[src/rtl/button_pkg.sv]
// Shared types and default timing constants for the button conditioner.
package button_pkg;

    typedef enum logic [1:0] {
        RELEASED     = 2'd0,
        PRESS_PEND   = 2'd1,
        PRESSED      = 2'd2,
        RELEASE_PEND = 2'd3
    } btn_state_t;

    localparam int DEF_DEBOUNCE_CYCLES   = 250000;
    localparam int DEF_LONG_PRESS_CYCLES = 25000000;

endpackage

[src/rtl/button_conditioner_sync_2ff.sv]
// Two-flop synchronizer for a single asynchronous bit with a configurable reset value.
module sync_2ff #(
    parameter logic RESET_VAL = 1'b1
) (
    input  logic CLK,
    input  logic RST,
    input  logic d,
    output logic q
);

    logic r_meta;

    // Metastability filter: d -> r_meta -> q.
    always_ff @(posedge CLK) begin
        if (RST) begin
            r_meta <= RESET_VAL;
            q      <= RESET_VAL;
        end else begin
            r_meta <= d;
            q      <= r_meta;
        end
    end

endmodule

[src/rtl/button_conditioner.sv]
// Debounced button with press/release pulses; optional long-press pulse when
// BUTTON_LONG_PRESS_EN is defined (otherwise o_long is tied low).
module button_conditioner
    import button_pkg::*;
#(
    parameter int DEBOUNCE_CYCLES   = DEF_DEBOUNCE_CYCLES,
    parameter int LONG_PRESS_CYCLES = DEF_LONG_PRESS_CYCLES
) (
    input  logic CLK,
    input  logic RST,
    input  logic i_BUT,
    output logic o_BUT,
    output logic o_press,
    output logic o_release,
    output logic o_long
);

    localparam int DB_W = (DEBOUNCE_CYCLES > 2) ? $clog2(DEBOUNCE_CYCLES) : 1;
    localparam logic [DB_W-1:0] DB_LAST = DB_W'(DEBOUNCE_CYCLES - 1);
    localparam logic [DB_W-1:0] DB_ONE  = DB_W'(1);

    logic            w_s_but;
    btn_state_t      r_state;
    logic [DB_W-1:0] r_db_cnt;

    sync_2ff #(
        .RESET_VAL (1'b1)
    ) u_sync (
        .CLK (CLK),
        .RST (RST),
        .d   (i_BUT),
        .q   (w_s_but)
    );

    // Debounce FSM; the sample that leaves a stable state is already the first
    // stable sample, so the pending count starts at 1 and never exceeds DB_LAST.
    always_ff @(posedge CLK) begin
        if (RST) begin
            r_state   <= RELEASED;
            r_db_cnt  <= '0;
            o_BUT     <= 1'b1;
            o_press   <= 1'b0;
            o_release <= 1'b0;
        end else begin
            o_press   <= 1'b0;
            o_release <= 1'b0;
            case (r_state)
                RELEASED: begin
                    if (!w_s_but) begin
                        r_state  <= PRESS_PEND;
                        r_db_cnt <= DB_ONE;
                    end else begin
                        r_db_cnt <= '0;
                    end
                end
                PRESS_PEND: begin
                    if (w_s_but) begin
                        r_state  <= RELEASED;
                        r_db_cnt <= '0;
                    end else if (r_db_cnt == DB_LAST) begin
                        r_state  <= PRESSED;
                        r_db_cnt <= '0;
                        o_BUT    <= 1'b0;
                        o_press  <= 1'b1;
                    end else begin
                        r_db_cnt <= r_db_cnt + DB_ONE;
                    end
                end
                PRESSED: begin
                    if (w_s_but) begin
                        r_state  <= RELEASE_PEND;
                        r_db_cnt <= DB_ONE;
                    end else begin
                        r_db_cnt <= '0;
                    end
                end
                RELEASE_PEND: begin
                    if (!w_s_but) begin
                        r_state  <= PRESSED;
                        r_db_cnt <= '0;
                    end else if (r_db_cnt == DB_LAST) begin
                        r_state   <= RELEASED;
                        r_db_cnt  <= '0;
                        o_BUT     <= 1'b1;
                        o_release <= 1'b1;
                    end else begin
                        r_db_cnt <= r_db_cnt + DB_ONE;
                    end
                end
                default: begin
                    r_state  <= RELEASED;
                    r_db_cnt <= '0;
                    o_BUT    <= 1'b1;
                end
            endcase
        end
    end

`ifdef BUTTON_LONG_PRESS_EN
    localparam int LONG_W = $clog2(LONG_PRESS_CYCLES + 1);
    localparam logic [LONG_W-1:0] LONG_LAST = LONG_W'(LONG_PRESS_CYCLES - 1);
    localparam logic [LONG_W-1:0] LONG_SAT  = LONG_W'(LONG_PRESS_CYCLES);
    localparam logic [LONG_W-1:0] LONG_ONE  = LONG_W'(1);

    logic [LONG_W-1:0] r_long_cnt;

    // Long-press timer: held through release bounces, parked at LONG_SAT after firing.
    always_ff @(posedge CLK) begin
        if (RST) begin
            r_long_cnt <= '0;
            o_long     <= 1'b0;
        end else begin
            o_long <= 1'b0;
            case (r_state)
                PRESSED: begin
                    if (r_long_cnt == LONG_LAST) begin
                        o_long     <= 1'b1;
                        r_long_cnt <= LONG_SAT;
                    end else if (r_long_cnt != LONG_SAT) begin
                        r_long_cnt <= r_long_cnt + LONG_ONE;
                    end else begin
                        r_long_cnt <= LONG_SAT;
                    end
                end
                RELEASE_PEND: r_long_cnt <= r_long_cnt;
                default:      r_long_cnt <= '0;
            endcase
        end
    end
`else
    assign o_long = 1'b0;
`endif

endmodule

[config.mk]
export PLATFORM = asap7
export DESIGN_NAME = button_conditioner
export DESIGN_NICKNAME = d
export VERILOG_FILES = /design/src/rtl/button_pkg.sv /design/src/rtl/button_conditioner_sync_2ff.sv /design/src/rtl/button_conditioner.sv
export SDC_FILE = /design/constraint.sdc
export NUM_CORES = 1
export LEC_CHECK = 0
export ABC_AREA = 1
export BUFFER_PORTS_ARGS = -buffer_cell BUFx2_ASAP7_75t_R
export CORE_AREA = 1 1 8.6 8.8
export CORNER = BC
export CTS_CLUSTER_DIAMETER = 40
export DETAILED_ROUTE_END_ITERATION = 7
export DIE_AREA = 0 0 9.6 9.8
export GPL_ROUTABILITY_DRIVEN = 0
export SYNTH_ARGS = -nofsm -noshare
export SYNTH_HDL_FRONTEND = slang
export SYNTH_HIERARCHICAL = 1
export SYNTH_MINIMUM_KEEP_SIZE = 0
export SYNTH_SLANG_ARGS = --single-unit
[constraint.sdc]
# times in ps, capacitances in fF
create_clock -name CLK -period 168 [get_ports CLK]
set_input_delay 16.8 -clock CLK [delete_from_list [all_inputs] [get_ports CLK]]
set_output_delay 16.8 -clock CLK [all_outputs]
set_load 2 [all_outputs]
### Word level (Yosys, flattened, before mapping)

Index checks and enable logic that the tools add are counted.
Widths: inputs -> output; s select.

* register bits: 25
* bits of input ports: 3
* logic and storage cells: 48
* output and inout port bits: 4

* bitwise logic cells: 3
* reductions and logical operators: 6
* add/sub/neg operators: 1
* muxes and demuxes: 19
* equality and inequality tests: 12

Operators by type and width (count)
* $pmux 18 s4: 1
* $mux 18: 3
* $add 18x1->18 const B: 1
* $eq 18x18->1 const B: 1
* $mux 2: 6
* $ne 2x2->1 const B: 4
* $pmux 2 s4: 1
* $mux 1: 7
* $reduce_or 3->1: 2
* $reduce_and 5->1: 1
* $eq 2x2->1 const B: 2
* $ne 2x1->1 const B: 2
* $reduce_and 4->1: 1
* $ne 3x2->1 const B: 1
* $ne 3x3->1 const B: 1
* $not 1->1: 3
* $eq 2x1->1 const B: 1
* $logic_not 2->1: 1
* $pmux 1 s2: 1
* $reduce_bool 2->1: 1

### Longest topological paths before layout

Gate-level depths: netlist of the first run.

* word-level depth: 4
* gate-level depth with buffers: 9
* depth with buffers taken out: 9

### Cells and area by module

Netlist of the first run, hierarchy kept.

Modules (own cells, without submodules)
* button_conditioner: seq. area each 6.707 um^2, area each 20.048 um^2, cells an instance 155, instances 1
* sync_2ff: seq. area each 0.583 um^2, area each 1.021 um^2, cells an instance 7, instances 1

### Worst setup path after synthesis of the first run

OpenSTA, ideal clock, no wires.

* path kind: flip-flop to flip-flop
* from: register r_db_cnt[3]
* to: register r_db_cnt[11]
* buffers on the path: 0
* setup slack: -7.6 ps
* library setup time: 15.1 ps
* cell stages (with the launch flop): 7
* required time: 152.9 ps
* arrival: 160.5 ps
* cell sequence: DFFHQNx1 NOR2x1 NAND2x1 NOR2x2 NAND2x2 XNOR2x2 NOR2x2

* longest elaborated chain between the ends: 4
* elaborated cells on any way between the ends: 6
* those cells by class: 1 x add/sub; 1 x eq/ne; 4 x mux

Ends and longest elaborated chain
* from (decl): line button_conditioner.sv:24 `logic [DB_W-1:0] r_db_cnt;`
* from (signal assigned): line button_conditioner.sv:66 `r_db_cnt <= r_db_cnt + DB_ONE;`
* from (signal assigned): line button_conditioner.sv:87 `r_db_cnt <= r_db_cnt + DB_ONE;`
* $add 18x1->18 or $eq 18x18->1 (tied branches)
* $mux 18 (*): line button_conditioner.sv:60, button_conditioner.sv:81
* $mux 18 (on tied branches): line button_conditioner.sv:78, button_conditioner.sv:57
* $pmux 18 s4 (*): line button_conditioner.sv:47 `case (r_state)`

Mark *: on every way between the ends. The rest lies on a longest branch, timed or not.
A chain may end at the register's enable or synchronous reset.

### Worst setup path after layout of the first run

* from: register r_db_cnt[5]
* to: register r_db_cnt[11]

The elaborated chain is that of the path after synthesis.

==> impl_metrics.tcl, run 1 <==
set metrics [dict create \
    finalCritPeriodShare 0.981 \
    final_area_um2 25.7 \
    pre_cts_ws_ps 0.0496 \
    swShare 0.228 \
    synth_cell_type_count 29 \
    synth_comb_area_leader "simple AND/OR/NAND/NOR gates" \
    synth_compound_area_frac 0.0734 \
    multiInputGateArea_um2 11.7 \
    setup_tns_ps 0 \
    m3_wirelength_um 154 \
    critPathLaunch "r_db_cnt[5]" \
    ant_nets 0 \
    drv_slew 0 \
    synth-xor-area-share 0.0457 \
    synthSimpleGateAreaFrac 0.437 \
    die_x_um 9.60 \
    grt_max_degree 14 \
    cell_internal_pwr_mw 0.262 \
    combPwrFrac 0.040 \
    final_cells 255 \
    cts_root_buf "BUFx2" \
    power.density_nw_per_um2 13200 \
    fin_skew_ps 3.10 \
    drv_cap 0 \
    n_fill_cell 292 \
    dpl.cell_count 245 \
    grt_pass1_wl_um 513 \
    htreeDepth 1 \
    period_minus_slack_ps 165 \
    remaining_drc_errors 0 \
    start_util 0.369 \
    peakVddDrop_v 0.00348 \
    n_antenna_cell 0 \
    fp-row-count 28 \
    synth_area_leader_cell "DFFHQNx1" \
    crit_arrival_ps 194 \
    status "complete, no violations" \
    portBuffers 5 \
    clk_pin_slew_ps 31 \
    hold_path.class "in -> reg" \
    syn_nets 165 \
    hold_depth 3 \
    m2_length_um 125 \
    ys.flop_type "DFFHQNx1" \
    core_area_um2 57.2 \
    r2r_setup_slack_ps 3 \
    dieArea_um2 94.1 \
    cts_resized 0 \
    ios 7 \
    fmax_mhz 6070 \
    yosysTopAreaCellShare 0.346 \
    die-height_um 9.80 \
    worst_slack_ps 3.20 \
    start_kind "flip-flop" \
    cts_tree "done" \
    cp.required_ps 198 \
    cts_sinks 25 \
    cp_max_fo 6 \
    cts_buffer_depth 2 \
    reg2regPathDepth 6 \
    dpl_cell_area_um2 24.9 \
    track_usage 0.0426 \
    max-slew-margin-rel 0.869 \
    synth_adder_area_share 0 \
    end_kind "flip-flop" \
    fin_util 0.449 \
    holdWs_ps 3.29 \
    final-seq-area_um2 7.30 \
    cts_buffers 3 \
    drive_above_1_share 0.407 \
    crit_type "reg -> reg" \
    viasPerCell 4.97 \
    vias 1268 \
    syn_inst 162 \
    fin_nets 203 \
    detail_route.wl_per_cell_um 1.17 \
    grt-ovfl-total 0 \
    wirelength_um 299 \
    r2r-start "r_db_cnt[5]" \
    ys_seq_area_frac 0.346 \
    synth-seq-cells 25 \
    finalHoldViolCount 0 \
    worstHoldStart "RST" \
    p_seq_frac 0.663 \
    dp_hpwl_um 256 \
    wl_m4_um 13 \
    area_delta_synth_final_pct 21.9 \
    p_total_mw 0.340 \
    synthTopCellsByArea "DFFHQNx1, NOR2x1, NOR3x1" \
    rsz0062_at_grt "yes" \
    ys_warn_count 33 \
    tightest_slew_ps 41.8 \
    netlist_area_um2 21.1 \
    clkPwrFrac 0.297 \
    final-setup-viol-count 0 \
    clk_latency_ps 37 \
    grt_pass1_vias 1239 \
    hold_path_end "o_release" \
    reg2reg_to "r_db_cnt[11]" \
    syn_area_per_cell_um2 0.130 \
    p_switching_mw 0.0776 \
    p_leak_nw 17.2 \
    first_pass_iters 3 \
    async_flop_share 0 \
    drt_iter0_drc 7 \
]
==> power groups by stage <==
stage | combinational [mW] | clock, mW | sequential, mW
global route | 0.0143 | 0.110 | 0.225
global placement | 0.0116 | 0 | 0.234
floorplan | 0.00953 | 0 | 0.234
detailed placement | 0.0118 | 0 | 0.234
CTS | 0.0138 | 0.104 | 0.225
finish | 0.0137 | 0.101 | 0.225
==> logic make-up after synthesis <==
family | count (synthesis)
xor gates and xnor gates | 6
DFF | 25
buffers and inverters | 35
other | 1
AOI/OAI and AO/OA | 14
and+or+nand+nor | 81
==> state kept, by name, indices dropped and copies added (netlist names) <==
register and cells:
o_press 1, r_db_cnt 18, o_release 1, r_state 2, u_sync/r_meta 1, o_BUT 1
u_sync/q 1
==> metal layers <==
metal | GRT usage | vias up | part of all wire
M1 | - | 573 | -
M2 | 0.0932 | 664 | 0.42
M3 | 0.0881 | 24 | 0.52
M4 | 0.0121 | 7 | 0.043
M5 | 0.0129 | 0 | 0.017
M6 | 0 | 0 | 0
M7 | 0 | - | 0
==> how the worst max path moves through the flow <==
stage / endpoint / slack (ps)
2_1_floorplan: r_db_cnt[11] / -2
3_3_place_gp: r_db_cnt[11] / 2
3_5_place_dp: r_state[1] / 0.05
4_1_cts: r_db_cnt[10] / 0.7
5_1_grt: r_db_cnt[10] / -3
6_report: r_db_cnt[11] / 3
==> synthesized netlist by cell type (2+ instances only) <==
library cell	instances
NOR3x1	8
AND2x2	2
NAND3x1	2
OA21x2	6
NAND2x2	8
INVx2	3
NAND2x1	13
AOI21x1	2
NOR2x2	7
AND4x1	6
DFFHQNx1	25
AND3x1	6
OAI21x1	3
INVx1	26
NOR2x1	22
BUFx2	2
AND4x2	2
XOR2x2	3
AO21x1	2
INVx3	2
XNOR2x2	3
OR4x1	2
==> cells in the final DEF (no fill, tap or decap), types with 6 or more instances in the layout <==
cell / synthesis / routed
BUFx2: 2 / 13
NOR3x1: 8 / 8
BUFx3: 0 / 26
NAND2x2: 8 / 8
DFFHQNx1: 25 / 24
OA21x2: 6 / 6
AND4x1: 6 / 6
NOR2x2: 7 / 7
NAND2x1: 13 / 13
AND3x1: 6 / 6
NOR2x1: 22 / 22
INVx1: 26 / 26
==> layout make-up <==
type	instances	area share
Clock buffer	4	0.0114
Inverter	31	0.0568
Multi-Input combinational cell	101	0.457
Sequential cell	25	0.284
Tap cell	56	0.0636
Tie cell	1	0.00170
Timing Repair Buffer	37	0.125
==> repair_timing <==
item | CTS | global route
setup buffers | 0 | 2
hold buffers | 4 | 0
setup endpoints to repair | 0 | 17
endpoints found under the hold margin | 4 | 0
==> worst max-delay path: stages, from the launching register on <==
cell and delay (ps):
DFFHQNx1 51, NOR2x1 14, NAND2x1 19, NOR2x2 18, NAND2x2 18, XNOR2x2 30
NOR2x2 7
Note: power is estimated with default switching activity, not from simulation.
==> run 2, diff against run 1 <==
CTS_BUF_LIST = BUFx4_ASAP7_75t_R BUFx8_ASAP7_75t_R BUFx16f_ASAP7_75t_R   (was not set)
==> run 2 against run 1 <==
Flip-flop and latch count unchanged. First-iteration DRC count down 43%. Via count is 0.24% lower. Clock power is 25% higher. Power up 7.4%. Largest power group unchanged. Utilization increased by 0.051 points. Count of clock-buffer cells in the layout is the same.
==> impl_metrics.tcl, run 2 (synthesis results as in run 1) <==
set metrics [dict create \
    finalHoldViolCount 0 \
    drive_above_1_share 0.404 \
    cp_common_cell "NOR2x2" \
    p_leak_nw 17.2 \
    status "complete, no violations" \
    fp-row-count 28 \
    grt-ovfl-total 0 \
    cp_slowest_cell "DFFHQNx1" \
    cp_max_fo 7 \
    dp_hpwl_um 256 \
    tightest_slew_ps 41.8 \
    final-setup-viol-count 0 \
    htreeDepth 1 \
    dpl.cell_count 245 \
    ios 7 \
    combPwrFrac 0.038 \
    core_area_um2 57.2 \
    remaining_drc_errors 0 \
    path_cells "NOR2x1 -> NAND2x1 -> NOR2x2 -> NAND2x2 -> XNOR2x2 -> NOR2x2" \
    drv_cap 0 \
    period_minus_slack_ps 165 \
    p_switching_mw 0.0777 \
    cts_sinks 25 \
    detail_route.wl_per_cell_um 1.17 \
    cts_buffers 3 \
    clkPwrFrac 0.346 \
    critPathTopFamily "simple AND/OR/NAND/NOR gates" \
    wl_m4_um 12 \
    portBuffers 5 \
    hold_path.class "in -> reg" \
    track_usage 0.0426 \
    n_antenna_cell 0 \
    largest_reg_flops 18 \
    cell_internal_pwr_mw 0.287 \
    vias 1265 \
    crit_type "reg -> reg" \
    swShare 0.213 \
    cts_buffer_depth 2 \
    crit_arrival_ps 198 \
    cp.required_ps 202 \
    m2_length_um 126 \
    finalCritPeriodShare 0.981 \
    slowest_delay_ps 49 \
    clk_pin_slew_ps 20 \
    cts_root_buf "BUFx4" \
    fmax_mhz 6070 \
    area_delta_synth_final_pct 22.0 \
    mostFrequentLayoutCells "INVx1, BUFx3, DFFHQNx1" \
    n_fill_cell 291 \
    start_kind "flip-flop" \
    first_pass_iters 3 \
    final_cells 254 \
    drv_slew 0 \
    end_kind "flip-flop" \
    grt_pass1_vias 1239 \
    start_util 0.369 \
    max-slew-margin-rel 0.869 \
    die_x_um 9.60 \
    grt_max_degree 14 \
    grt_pass1_wl_um 513 \
    ant_nets 0 \
    rsz0062_at_grt "yes" \
    p_total_mw 0.365 \
    drt_iter0_drc 4 \
    clk_latency_ps 40 \
    setup_tns_ps 0 \
    wirelength_um 298 \
    cts_tree "done" \
    power.density_nw_per_um2 14200 \
    regMostFlops "r_db_cnt" \
    dieArea_um2 94.1 \
    fin_skew_ps 2.09 \
    cts_resized 0 \
    die-height_um 9.80 \
    path_buf_inv 0 \
    viasPerCell 4.98 \
    m3_wirelength_um 153 \
    final_common_cell "INVx1" \
    peakVddDrop_v 0.00422 \
    holdWs_ps 0.799 \
    reg.largest.list "r_db_cnt: 18 flops, r_state: 2 flops" \
    fin_util 0.450 \
    fin_nets 202 \
    p_seq_frac 0.617 \
]
==> run 2: cell count changes in the layout (fill, tap and decap cells not counted) <==
| cell | previous run | this run |
|---|---|---|
| BUFx3 | 26 | 25 |
| BUFx2 | 13 | 9 |
| BUFx4 | 0 | 4 |
==> run 2: what timing repair did <==
| action | in CTS | in global routing |
|---|---|---|
| hold buffers | 4 | 0 |
| endpoints found under the setup margin | 0 | 6 |
| setup buffers | 0 | 1 |
| endpoints found under the hold margin | 4 | 0 |
==> run 2: final timing paths <==
| kind | cells after the start | from | slack, ps | to |
|---|---|---|---|---|
| min | 3 | RST | 0.8 | o_release |
| min reg2reg | 1 | u_sync/r_meta | 34 | u_sync/q |
| max reg2reg | 6 | r_db_cnt[5] | 3 | r_db_cnt[11] |
| max | 6 | r_db_cnt[5] | 3 | r_db_cnt[11] |
==> run 2: layout make-up <==
| type | instances | area [um2] | share of cell area |
|---|---|---|---|
| Multi-Input combinational cell | 101 | 11.7 | 0.456 |
| Sequential cell | 25 | 7.30 | 0.284 |
| Timing Repair Buffer | 36 | 3.13 | 0.122 |
| Tap cell | 56 | 1.63 | 0.0635 |
| Inverter | 31 | 1.46 | 0.0567 |
| Clock buffer | 4 | 0.408 | 0.0159 |
| Tie cell | 1 | 0.0437 | 0.00170 |
==> run 2: metrics by stage <==
step / cell area [um2] / worst slack [ps]
2_1_floorplan: 21.1 / -1.76
3_5_place_dp: 24.9 / 0.0496
3_3_place_gp: 24.9 / 1.54
5_1_grt: 25.7 / -0.0229
4_1_cts: 25.6 / 3.18
6_report: 25.7 / 3.14
==> run 2: tightest hold or removal path: cells and delay by family <==
| kind | cells | cell delay (ps) |
|---|---|---|
| buffers and inverters | 2 | 28 |
| and+or+nand+nor | 1 | 9 |
==> run 2: per-layer routing <==
| metal | part of all wire | GRT usage |
|---|---|---|
| M5 | 0.017 | 0.0129 |
| M6 | 0 | 0 |
| M3 | 0.51 | 0.0881 |
| M4 | 0.040 | 0.0121 |
| M7 | 0 | 0 |
| M2 | 0.42 | 0.0932 |
==> run 2: power groups by stage <==
stage | Sequential (mW) | Clock (mW) | Combinational (mW)
6_report | 0.225 | 0.126 | 0.0137
5_1_grt | 0.225 | 0.135 | 0.0142
4_1_cts | 0.225 | 0.129 | 0.0138
3_5_place_dp | 0.234 | 0 | 0.0118
3_3_place_gp | 0.234 | 0 | 0.0116
2_1_floorplan | 0.234 | 0 | 0.00953
==> run 3, diff against run 2 <==
CORE_AREA = 1 1 7.4 7.6   (was 1 1 8.6 8.8)
DIE_AREA = 0 0 8.4 8.6   (was 0 0 9.6 9.8)
PLACE_DENSITY = 0.71   (was not set)
==> run 3 against run 2 <==
The run now ends with setup timing unresolved. Count of clock-buffer cells in the layout unchanged. Worst setup slack worse by 3.4 ps. Utilization up 17 points. Clock power about the same. First-iteration DRC count rose to 4.8 times the previous value. Critical endpoint unchanged.
==> impl_metrics.tcl, run 3 (synthesis results as in run 1) <==
set metrics [dict create \
    cts_root_buf "BUFx4" \
    start_kind "flip-flop" \
    status "finished with violations" \
    final-setup-viol-count 1 \
    cts_buffers 3 \
    p_leak_nw 17.6 \
    die-height_um 8.60 \
    largest_reg_flops 18 \
    ios 7 \
    finalHoldViolCount 0 \
    hold_depth 3 \
    drv_slew 0 \
    fp-row-count 24 \
    vias 1318 \
    remaining_drc_errors 0 \
    detail_route.wl_per_cell_um 1.27 \
    drive_above_1_share 0.413 \
    cts_resized 0 \
    regMostFlops "r_db_cnt" \
    max-slew-margin-rel 0.896 \
    power.density_nw_per_um2 14200 \
    grt_pass1_vias 1324 \
    dieArea_um2 72.2 \
    drv_cap 0 \
    cts_sinks 25 \
    fin_skew_ps 2.01 \
    fmax_mhz 5940 \
    cp_max_fo 8 \
    cp.required_ps 202 \
    dp_hpwl_um 253 \
    peakVddDrop_v 0.00305 \
    final_area_um2 25.7 \
    first_pass_iters 3 \
    grt-ovfl-total 0 \
    grt_pass1_wl_um 546 \
    crit_arrival_ps 202 \
    final_common_cell "BUFx3" \
    hold_path.class "in -> reg" \
    holdWs_ps 1.44 \
    start_util 0.510 \
    core_area_um2 41.3 \
    fin_nets 205 \
    cts_tree "done" \
    portBuffers 5 \
    finalCritPeriodShare 1.00 \
    reg.largest.list "r_db_cnt: 18 flops, r_state: 2 flops" \
    wirelength_um 317 \
    dpl_cell_area_um2 24.8 \
    ant_nets 0 \
    end_kind "flip-flop" \
    track_usage 0.0609 \
    tightest_slew_ps 33.1 \
    violations "setup timing" \
    crit_type "reg -> reg" \
    clk_pin_slew_ps 20 \
    n_antenna_cell 0 \
    dpl.cell_count 238 \
    die_x_um 8.40 \
    reg2regPathDepth 6 \
    final_cells 249 \
    htreeDepth 1 \
    drt_iter0_drc 19 \
    grt_max_degree 14 \
    setup_tns_ps -0.237 \
    worst_slack_ps -0.237 \
    period_minus_slack_ps 168 \
    mostFrequentLayoutCells "BUFx3, INVx1, DFFHQNx1" \
    viasPerCell 5.29 \
    area_delta_synth_final_pct 22.1 \
    n_fill_cell 218 \
    clk_latency_ps 41 \
    cts_buffer_depth 2 \
    rsz0062_at_grt "yes" \
]
## run 3: changes by cell type in the layout (fill, tap and decap cells not counted)
cell	delta
BUFx3	+3
## run 3: critical path, stage by stage (launching register included)
cell      delay [ps]
DFFHQNx1          49
NOR2x1            15
NAND2x1           19
NOR2x2            19
NAND2x2           20
XNOR2x2           30
NOR2x2             7
## run 3: routing by layer
| metal | vias up | wire (um) | GRT usage |
|---|---|---|---|
| M1 | 577 | - | - |
| M4 | 7 | 17 | 0.0213 |
| M5 | 0 | 8 | 0.0234 |
| M6 | 0 | 0 | 0 |
| M7 | - | 0 | 0 |
| M3 | 33 | 169 | 0.131 |
| M2 | 701 | 121 | 0.119 |
## run 3: worst paths after layout
path	startpoint	endpoint	slack, ps
worst min register to register	u_sync/r_meta	u_sync/q	34
worst max register to register	r_db_cnt[4]	r_db_cnt[11]	-0.2
worst max-delay path	r_db_cnt[4]	r_db_cnt[11]	-0.2
worst min-delay path	RST	o_release	1
## run 3: power breakdown
group | internal (mW) | leakage, nW | switching (mW)
Clock | 0.0573 | 0.304 | 0.0700
Sequential | 0.224 | 4.07 | 0.000889
Combinational | 0.00612 | 13.2 | 0.00818
## run 3: stage by stage
stage               power, mW   util  setup slack (ps)
global route            0.375  0.623             -4.04
finish                  0.366  0.623            -0.237
global placement        0.246  0.600             -2.75
detailed placement      0.246  0.600             -5.88
floorplan               0.243      -             -1.76
CTS                     0.368  0.619             0.245
## run 3: repair_timing
action / 4_1_cts / 5_1_grt
endpoints found under the hold margin: 4 / 0
hold buffers: 4 / 0
setup buffers: 1 / 2
pin swaps: 0 / 6
endpoints found under the setup margin: 1 / 9
## run 3: area by class of cell
class / count / area (um2) / area share
Clock buffer: 4 / 0.408 / 0.0159
Inverter: 31 / 1.46 / 0.0567
Multi-Input combinational cell: 101 / 11.7 / 0.456
Sequential cell: 25 / 7.30 / 0.284
Tap cell: 48 / 1.40 / 0.0544
Tie cell: 1 / 0.0437 / 0.00170
Timing Repair Buffer: 39 / 3.40 / 0.132
